==> src/rtl/uart_program_loader.sv <==
// UART program loader: receives 8N1 bytes, packs them little-endian into 32-bit
// instruction words and streams them into program memory until an end marker or a full image.
module uart_program_loader #(
    parameter int CLKS_PER_BIT = 868,
    parameter int DATA_BITS    = 8,
    parameter int ADDR_W       = 8
) (
    input  logic              clk,
    input  logic              rst,
    input  logic              rx,
    output logic              prog_we,
    output logic [ADDR_W-1:0] prog_addr,
    output logic [31:0]       prog_wdata,
    output logic              load_done,
    output logic              frame_err
);

    localparam int CNT_W = (CLKS_PER_BIT > 1) ? $clog2(CLKS_PER_BIT) : 1;
    localparam int BIT_W = $clog2(DATA_BITS + 1);

    localparam logic [CNT_W-1:0]  HALF_LAST  = CNT_W'(CLKS_PER_BIT / 2 - 1);
    localparam logic [CNT_W-1:0]  FULL_LAST  = CNT_W'(CLKS_PER_BIT - 1);
    localparam logic [BIT_W-1:0]  BITS_LAST  = BIT_W'(DATA_BITS - 1);
    localparam logic [ADDR_W-1:0] TOP_ADDR   = {{(ADDR_W - 2){1'b1}}, 2'b00};
    localparam logic [31:0]       END_MARKER = 32'hFFFF_FFFF;

    typedef enum logic [1:0] {
        IDLE,
        START,
        DATA,
        STOP
    } state_t;

    state_t               state;
    logic                 rx_meta;
    logic                 rx_s;
    logic [CNT_W-1:0]     baud_cnt;
    logic [BIT_W-1:0]     bit_cnt;
    logic [DATA_BITS-1:0] shift_reg;
    logic [1:0]           byte_idx;
    logic [23:0]          word_buf;
    logic [ADDR_W-1:0]    waddr;
    logic [7:0]           rx_byte;
    logic [31:0]          full_word;

    assign rx_byte   = 8'(shift_reg);
    // Bytes 0..2 sit in word_buf; the fourth byte is still in the shift register.
    assign full_word = {rx_byte, word_buf};

    // Synchronizer resets to the idle-high line level so reset never looks like a start bit.
    always_ff @(posedge clk or negedge rst) begin
        if (!rst) begin
            rx_meta <= 1'b1;
            rx_s    <= 1'b1;
        end else begin
            rx_meta <= rx;
            rx_s    <= rx_meta;
        end
    end

    // NOTE: non-blocking assignments everywhere so each branch sees pre-edge register values.
    always_ff @(posedge clk or negedge rst) begin
        if (!rst) begin
            state      <= IDLE;
            baud_cnt   <= '0;
            bit_cnt    <= '0;
            shift_reg  <= '0;
            byte_idx   <= '0;
            word_buf   <= '0;
            waddr      <= '0;
            prog_we    <= 1'b0;
            prog_addr  <= '0;
            prog_wdata <= '0;
            load_done  <= 1'b0;
            frame_err  <= 1'b0;
        end else begin
            prog_we   <= 1'b0;
            frame_err <= 1'b0;
            case (state)
                IDLE: begin
                    if (!rx_s) begin
                        state    <= START;
                        baud_cnt <= '0;
                        bit_cnt  <= '0;
                    end
                end
                START: begin
                    if (baud_cnt == HALF_LAST) begin
                        baud_cnt <= '0;
                        state    <= rx_s ? IDLE : DATA;
                    end else begin
                        baud_cnt <= baud_cnt + 1'b1;
                    end
                end
                DATA: begin
                    if (baud_cnt == FULL_LAST) begin
                        baud_cnt  <= '0;
                        shift_reg <= {rx_s, shift_reg[DATA_BITS-1:1]};
                        if (bit_cnt == BITS_LAST) begin
                            state <= STOP;
                        end else begin
                            bit_cnt <= bit_cnt + 1'b1;
                        end
                    end else begin
                        baud_cnt <= baud_cnt + 1'b1;
                    end
                end
                STOP: begin
                    if (baud_cnt == FULL_LAST) begin
                        baud_cnt <= '0;
                        state    <= IDLE;
                        if (!rx_s) begin
                            frame_err <= 1'b1;
                        end else if (!load_done) begin
                            if (byte_idx != 2'd3) begin
                                word_buf <= {rx_byte, word_buf[23:8]};
                                byte_idx <= byte_idx + 2'd1;
                            end else begin
                                byte_idx <= '0;
                                if (full_word == END_MARKER) begin
                                    load_done <= 1'b1;
                                end else begin
                                    prog_we    <= 1'b1;
                                    prog_addr  <= waddr;
                                    prog_wdata <= full_word;
                                    // The last slot ends the image; the address is never wrapped.
                                    if (waddr == TOP_ADDR) begin
                                        load_done <= 1'b1;
                                    end else begin
                                        waddr <= waddr + ADDR_W'(4);
                                    end
                                end
                            end
                        end
                    end else begin
                        baud_cnt <= baud_cnt + 1'b1;
                    end
                end
                default: state <= IDLE;
            endcase
        end
    end

endmodule

==> config.mk <==
export PLATFORM = ihp-sg13g2
export DESIGN_NAME = uart_program_loader
export DESIGN_NICKNAME = d
export VERILOG_FILES = /design/src/rtl/uart_program_loader.sv
export SDC_FILE = /design/constraint.sdc
export NUM_CORES = 1
export LEC_CHECK = 0
export BUFFER_PORTS_ARGS = -buffer_cell sg13g2_buf_2
export CAP_MARGIN = 20
export CORE_ASPECT_RATIO = 0.6
export CORE_MARGIN = 30
export CORE_UTILIZATION = 52
export DETAILED_ROUTE_END_ITERATION = 16
export PLACE_DENSITY = 0.75
export SLEW_MARGIN = 20
export SYNTH_ARGS = -nofsm -noshare
export SYNTH_HDL_FRONTEND = slang
export SYNTH_SLANG_ARGS = --single-unit
export TNS_END_PERCENT = 10
==> constraint.sdc <==
create_clock -name clk -period 1.25 [get_ports clk]
set_input_delay 0.25 -clock clk [delete_from_list [all_inputs] [get_ports clk]]
set_output_delay 0.25 -clock clk [all_outputs]
set_load 0.01 [all_outputs]
### Yosys cells after proc, flatten, opt, wreduce, memory -nomap -nowiden

Index checks and enable logic that the tools add are counted.

* bits in writable memories: 0
* register bits: 103
* input port bits: 3
* latch bits: 0
* output and inout bits: 43
* memory bits (read-only): 0
* word-level logic and storage cells: 77
* memories kept: 0

* multipliers: 0
* divide/modulo/power cells: 0
* mux-type cells: 29
* equality and inequality tests: 15
* shift operators: 0
* reductions and logical operators: 11
* magnitude comparators: 0
* bitwise operators: 4
* add/subtract/negate cells: 4

Operators with widths (number)
* 32-bit equality test, second input constant: 1
* 10-bit 2-to-1 mux: 3
* 10-bit one-hot mux with 3 select lines: 1
* 2-bit 2-to-1 mux: 7
* 2-bit != test, second input constant: 7
* 1-bit 2-to-1 mux: 13
* 4-bit 2-to-1 mux: 3
* 10-bit by 1-bit adder with 10-bit output, second input constant: 1
* 10-bit equality test, second input constant: 1
* 10-bit by 9-bit equality test with 1-bit output, second input constant: 1
* 5-bit AND reduction: 2
* 8-bit by 3-bit adder with 8-bit output, second input constant: 1
* 8-bit equality test, second input constant: 1
* 2-bit one-hot mux with 4 select lines: 1
* 4-bit one-hot mux with 2 select lines: 1
* 4-bit AND reduction: 2
* 7-bit AND reduction: 1
* 6-bit AND reduction: 1
* 4-bit by 1-bit adder with 4-bit output, second input constant: 1
* 2-bit equality test, second input constant: 2
* 4-bit by 3-bit equality test with 1-bit output, second input constant: 1
* 1-bit inverter: 4
* 3-bit AND reduction: 1
* 2-bit by 1-bit adder with 2-bit output, second input constant: 1
* 5 further kinds: 5

### Logic depth before layout (Yosys ltp)

Gate-level depths: netlist of the first run.

* word-level depth: 7
* mapped depth: 9
* gate-level depth less buffers: 5

### Worst setup path after synthesis of the first run

No wires, ideal clock.

* path kind: reg-to-reg
* start point: reg baud_cnt[1]
* end point: reg prog_wdata[21]
* period minus slack after synthesis: 1.326 ns
* data required time: 1.132 ns
* setup time: 0.118 ns
* path buffers: 3
* stages on the path, launching flop included: 9
* arrival time: 1.208 ns
* path slack: -0.076 ns
* path through: dfrbpq_1 nor2b_2 nand4_1 nor3_2 nand3_1 buf_4 buf_16 buf_16 mux2_1

* longest elaborated chain between the ends: 2

Ends and longest elaborated chain
* from (decl): RTL line 37 `logic [CNT_W-1:0] baud_cnt;`
* from (signal assigned): RTL line 92 `baud_cnt <= baud_cnt + 1'b1;`
* from (signal assigned): RTL line 105 `baud_cnt <= baud_cnt + 1'b1;`
* from (signal assigned): RTL line 136 `baud_cnt <= baud_cnt + 1'b1;`
* 10-bit equality test: RTL line 109 `if (baud_cnt == FULL_LAST) begin`
* 6-bit AND reduction (no source line)
* to (signal assigned): RTL line 125 `prog_wdata <= full_word;`
* to (decl): RTL line 13 `output logic [31:0] prog_wdata,`

No other way between the ends.
A chain may end at the register's enable or synchronous reset.

### Worst setup path in the final report of the first run

* start point: reg baud_cnt[9]
* end point: reg prog_wdata[25]

The elaborated chain is that of the path after synthesis.

==> results of run 1 <==
[flip-flops by register name, summed over array words and instances, names as in the netlist, 2 cells and up]
register,flops
waddr,6
baud_cnt,10
byte_idx,2
prog_wdata,32
rx_byte,8
prog_addr,6
state,2
word_buf,24
bit_cnt,4
[layout make-up]
cell class / instances / area (um2) / share of cell area (%)
tie cells: 2 / 14.5 / 0.147
multi-input cells: 198 / 2650 / 26.9
clock inverters: 13 / 70.8 / 0.719
repair buffers: 136 / 1460 / 14.9
clock buffers: 17 / 749 / 7.61
flip-flops and latches: 99 / 4860 / 49.3
inverters: 7 / 39.9 / 0.406
[logic make-up (layout without fill, tap and decap cells)]
kind of cell | count (synthesis) | count (layout)
DFF | 99 | 99
and+or+nand+nor | 89 | 89
muxes | 72 | 72
AOI/OAI and AO/OA | 28 | 28
buffers and inverters | 23 | 173
xor gates and xnor gates | 9 | 9
other | 1 | 2
[metal layers]
layer   track usage (%)  wire [um]  vias up
Metal1                -          -     1523
Metal2             11.7       6590     1321
Metal3             9.98       6630       45
Metal4                0        241        0
Metal5                0          0        -
[path summary, 6_finish.rpt]
path                                          from                    endpoint  slack (ps)  depth (start not counted)
min in group asynchronous                      rst        waddr[2]$_DFFE_PN0P_         230                          1
max reg2reg                baud_cnt[9]$_DFFE_PN0P_  prog_wdata[25]$_DFFE_PN0P_         -70                          9
min reg2reg                      rx_meta$_DFF_PN1_              rx_s$_DFF_PN1_         190                          0
min                                             rx           rx_meta$_DFF_PN1_          60                          2
max                        baud_cnt[9]$_DFFE_PN0P_  prog_wdata[25]$_DFFE_PN0P_         -70                          9
max in group asynchronous                      rst   prog_wdata[2]$_DFFE_PN0P_         670                          3
[timing repair]
item,in CTS,in global routing
pin swaps,5,11
resized for setup,12,20
hold buffers,0,0
setup endpoints to repair,59,82
setup buffers,4,1
[where the power goes]
part	internal [W]	total [W]	switching, W
combinational	0.000160	0.000409	0.000249
sequential	0.00437	0.00439	0.0000208
clock	0.00195	0.00291	0.000958
[synthesized netlist by cell type (5+ instances only)]
library cell,n,area (um2)
nand2_1,15,109
nand4_1,17,185
inv_1,7,38.1
buf_4,5,72.6
buf_1,5,36.3
nand2b_1,7,63.5
and2_1,9,81.6
nand3_1,5,45.4
dfrbpq_1,99,4850
mux2_1,72,1310
a21oi_1,12,109
xnor2_1,6,87.1
o21ai_1,10,90.7
nor2_1,7,50.8
[metrics by stage]
step,area [um2],setup WS (ps),instances
after floorplan,7840,11.6,322
after global placement,8680,-81.1,437
after detailed placement,8680,-94.8,437
after CTS,9610,-70.3,471
after global routing,9840,-131,472
final,9840,-67.5,472
[cell usage in the layout, fill, tap and decap left out, types with 5 or more instances in the layout]
cell,netlist,routed
nand3_1,5,5
inv_1,7,19
mux2_1,72,72
o21ai_1,10,10
nand4_1,17,17
nand2b_1,7,7
buf_2,1,58
buf_1,5,60
xnor2_1,6,6
nand2_1,15,14
buf_16,4,22
dfrbpq_1,99,96
a21oi_1,12,12
nor2_1,7,7
and2_1,9,9
buf_4,5,6
buf_8,1,7
==> run metrics, run 1 <==
Final GP Congestion=0.496; Total Routing Usage GR=5.38%; crit path cell chain=nor2b_2 > nand4_1 > buf_2 > nor3_2 > nand3_1 > buf_4 > buf_16 > buf_16 > mux2_1; Die Y=155 um; Worst Path Max Fanout=8; area grow syn2layout=25.7%; HPWL after DPL=10.1 mm; fin. max-slew vios=0; yosys warns=1; simple logic cell fraction of the synthesized area=11.4%; tap cells=0; crit-path leading delay family=simple AND/OR/NAND/NOR gates; initial antenna violation count=0; setup ws final=-67.5 ps; Antenna Nets Post-Route=0; Tcrit/Tclk final=105%; max-fanout violation count=1; critical path arrival=1490 ps; Clock Tree Root=buf_8; Post-Syn Area=0.00783 mm2; Final setup viols=67; crit path time final=1320 ps; Top FF cell, synth=dfrbpq_1; fraction of synthesized cell area in xor and xnor cells=1.67%; fillcell total=652; pin count of the biggest net entering global routing=17; flops & latches, synth=99; final count of hold timing violations=0; critical path class=register to register; worst vdd ir=0.00523 V; Post-layout nets=464; Crit path top cell by count=buf_16; DR pass1 iterations=4; vias per cell=6.12; CTS tree=built; Remaining Overflow, GRT=0; Clock Path Buffers=2; largest family of logic cells by synthesized area=multiplexers; final setup TNS=-3130 ps; Layout Utilization=65.9%; PwrDens=783 mW/mm2; register area share after synthesis=61.9%; skew final=13.3 ps; failing checks=max-fanout violations, negative setup slack; WL final=13.5 mm; RSZ-0062 raised after global routing=true; IO Count=46; routed vias=2889; Site Rows=25; core area=0.0149 mm2; CTS clock-pin slew for the worst setup and hold paths=30 ps; Tot Pwr=0.00770 W; htree depth=4; worst path bufs/invs=4; first-iteration detailed-routing DRC count=143; CP Data Required Time=1420 ps; diode count=0; multiplexer area fraction after synthesis=16.7%; Slowest cell on crit path=dfrbpq_2; Clock Sinks=99; Worst-Skew Late Latency=300 ps; first-pass GRT wire length=20.8 mm; vias in the first global route=3168; CP Capture Type=register; IO Port Bufs=43; initial core utilization=52.5%; Hold WC Path Type=primary input to register; Mapped Avg Cell Area=24.4 um2; leakage=400 nW; share of cells above drive strength 1=22.9%; Gate Count Post-Synth=321; TritonCTS buffer count=17; CP startpoint kind=register; Hold WS=63.2 ps; Die ar.=0.0339 mm2; DR WL/cell=28.5 um; Die Wd=218 um; relative slew slack=91.3%; Yosys cell types=33; status=complete, but fails checks; Crit path largest cell delay=190 ps; max_cap viols=0; Compound-Gate Fraction of Synth Area=3.59%; Achievable Freq=759 MHz; Worst-Margin Slew=217 ps; residual DRC count=0
(Power assumes the default switching activity.)
==> run 2: changes to the inputs <==
Settings changed: MAX_ROUTING_LAYER set to Metal4.
Clock period 1.25 ns to 1.1 ns, I/O delays scaled along.
==> run metrics, run 2 (synthesis gave the netlist of run 1 again) <==
crit path time final=1270 ps; vias in the first global route=3191; pin count of the biggest net entering global routing=17; Reg with most FFs=prog_wdata; Comb pwr share=6.4%; max-fanout violation count=1; IO Port Bufs=43; Sw Ratio=15.8%; CP startpoint kind=register; HPWL after DPL=10.7 mm; Clock Sinks=99; max FFs per register=32; final count of hold timing violations=0; htree depth=4; commonest non-fill, non-tap cell in the layout=dfrbpq_1; diode count=0; Worst-Skew Late Latency=300 ps; post-route insts no fill=489; tap cells=0; initial core utilization=52.5%; failing checks=max-fanout violations, negative setup slack; CP Capture Type=register; DR pass1 iterations=4; Seq pwr share=56.5%; most frequent cells in the layout=dfrbpq_1 (96), buf_1 (73), mux2_1 (72), buf_2 (64), inv_1 (19); TritonCTS buffer count=17; vias per cell=5.91; Hold WC Path Type=primary input to register; share of cells above drive strength 1=23.3%; Die ar.=0.0339 mm2; Remaining Overflow, GRT=0; max_cap viols=0; Total Routing Usage GR=7.65%; Layout Utilization=65.9%; Final GP Congestion=0.620; fin. max-slew vios=0; CTS tree=built; Worst Path Max Fanout=4; setup ws final=-166 ps; status=complete, but fails checks; initial antenna violation count=0; Site Rows=25; critical path arrival=1420 ps; residual DRC count=0; WL final=13.6 mm; Worst-Margin Slew=212 ps; Post-layout nets=481; Clock Tree Root=buf_8; placed insts=455; worst vdd ir=0.00727 V; Clk pwr share=37.1%; DR WL/cell=27.9 um; first-pass GRT wire length=21.2 mm; Clock Path Buffers=2; Antenna Nets Post-Route=0; routed vias=2892; critical path class=register to register; Tcrit/Tclk final=115%; leakage=397 nW; RSZ-0062 raised after global routing=true; PwrDens=898 mW/mm2; relative slew slack=91.5%; biggest regs=prog_wdata x32, word_buf x24, baud_cnt x10; first-iteration detailed-routing DRC count=118; Die Y=155 um; core area=0.0149 mm2; Achievable Freq=790 MHz; CP Data Required Time=1260 ps; skew final=5.21 ps; P_int=0.00744 W; IO Count=46; area grow syn2layout=25.6%; CTS clock-pin slew for the worst setup and hold paths=30 ps; Final setup viols=79; Die Wd=218 um; P_sw=0.00140 W
-- run 2: changes by cell type in the layout (fill, tap and decap cells not counted), moves of 2 or more --
cell | before | now
buf_16 | 22 | 17
buf_1 | 60 | 73
buf_8 | 7 | 9
buf_2 | 58 | 64
-- run 2: worst paths after layout --
| path | from | to | slack (ps) | cells after the start |
|---|---|---|---|---|
| min in group asynchronous | rst | prog_addr[7]$_DFFE_PN0P_ | 180 | 1 |
| max | baud_cnt[2]$_DFFE_PN0P_ | bit_cnt[3]$_DFFE_PN0P_ | -170 | 7 |
| max in group asynchronous | rst | word_buf[6]$_DFFE_PN0P_ | 560 | 3 |
| max reg2reg | baud_cnt[2]$_DFFE_PN0P_ | bit_cnt[3]$_DFFE_PN0P_ | -170 | 7 |
| min reg2reg | rx_meta$_DFF_PN1_ | rx_s$_DFF_PN1_ | 190 | 0 |
| min | rx | rx_meta$_DFF_PN1_ | 30 | 2 |
-- run 2: cell type report --
| type | instances | area [um2] |
|---|---|---|
| fill | 670 | 5090 |
| sequential | 99 | 4860 |
| multi-input combinational | 198 | 2660 |
| timing repair buffer | 153 | 1450 |
| clock buffer | 17 | 749 |
| clock inverter | 13 | 70.8 |
| inverter | 7 | 39.9 |
| tie | 2 | 14.5 |
-- run 2: layer usage --
metal	vias to the layer above	wire length, um	GRT usage [%]
Metal1	1555	-	-
Metal2	1297	6800	12.4
Metal3	40	6630	9.87
Metal4	0	196	0
Metal5	-	0	-
-- run 2: repair_timing --
item                                    4_1_cts  5_1_grt
endpoints found under the setup margin       86       90
resized for setup                            13       16
hold endpoints to repair                      0        0
hold buffers                                  0        0
setup buffers                                 4        0
pin swaps                                     5        7
-- run 2: through the flow --
step / TNS [ps] / power [W] / hold slack, ps / worst slack, ps / cell area [um2]
CTS: -11620 / 0.00883 / 15.5 / -208 / 9760
floorplan: -8060 / 0.00531 / 184 / -138 / 7840
detailed placement: -13610 / 0.00550 / 188 / -251 / 8840
global route: -18140 / 0.00907 / 9.57 / -271 / 9840
finish: -10020 / 0.00884 / 25.7 / -166 / 9840
global placement: -10430 / 0.00549 / 185 / -218 / 8840
-- run 2: power by group through the flow --
stage	Combinational (W)	Clock [W]	Sequential (W)
floorplan	0.000263	0	0.00504
global placement	0.000466	0	0.00503
detailed placement	0.000475	0	0.00503
CTS	0.000516	0.00333	0.00498
global route	0.000620	0.00346	0.00499
finish	0.000568	0.00328	0.00499
-- run 2: critical path: stages (launching register included) --
cell and delay, ps:
dfrbpq_1 170, nand2b_1 110, or2_1 180, buf_2 110, nor4_2 200, buf_1 150, and2_1 120, a221oi_1 90
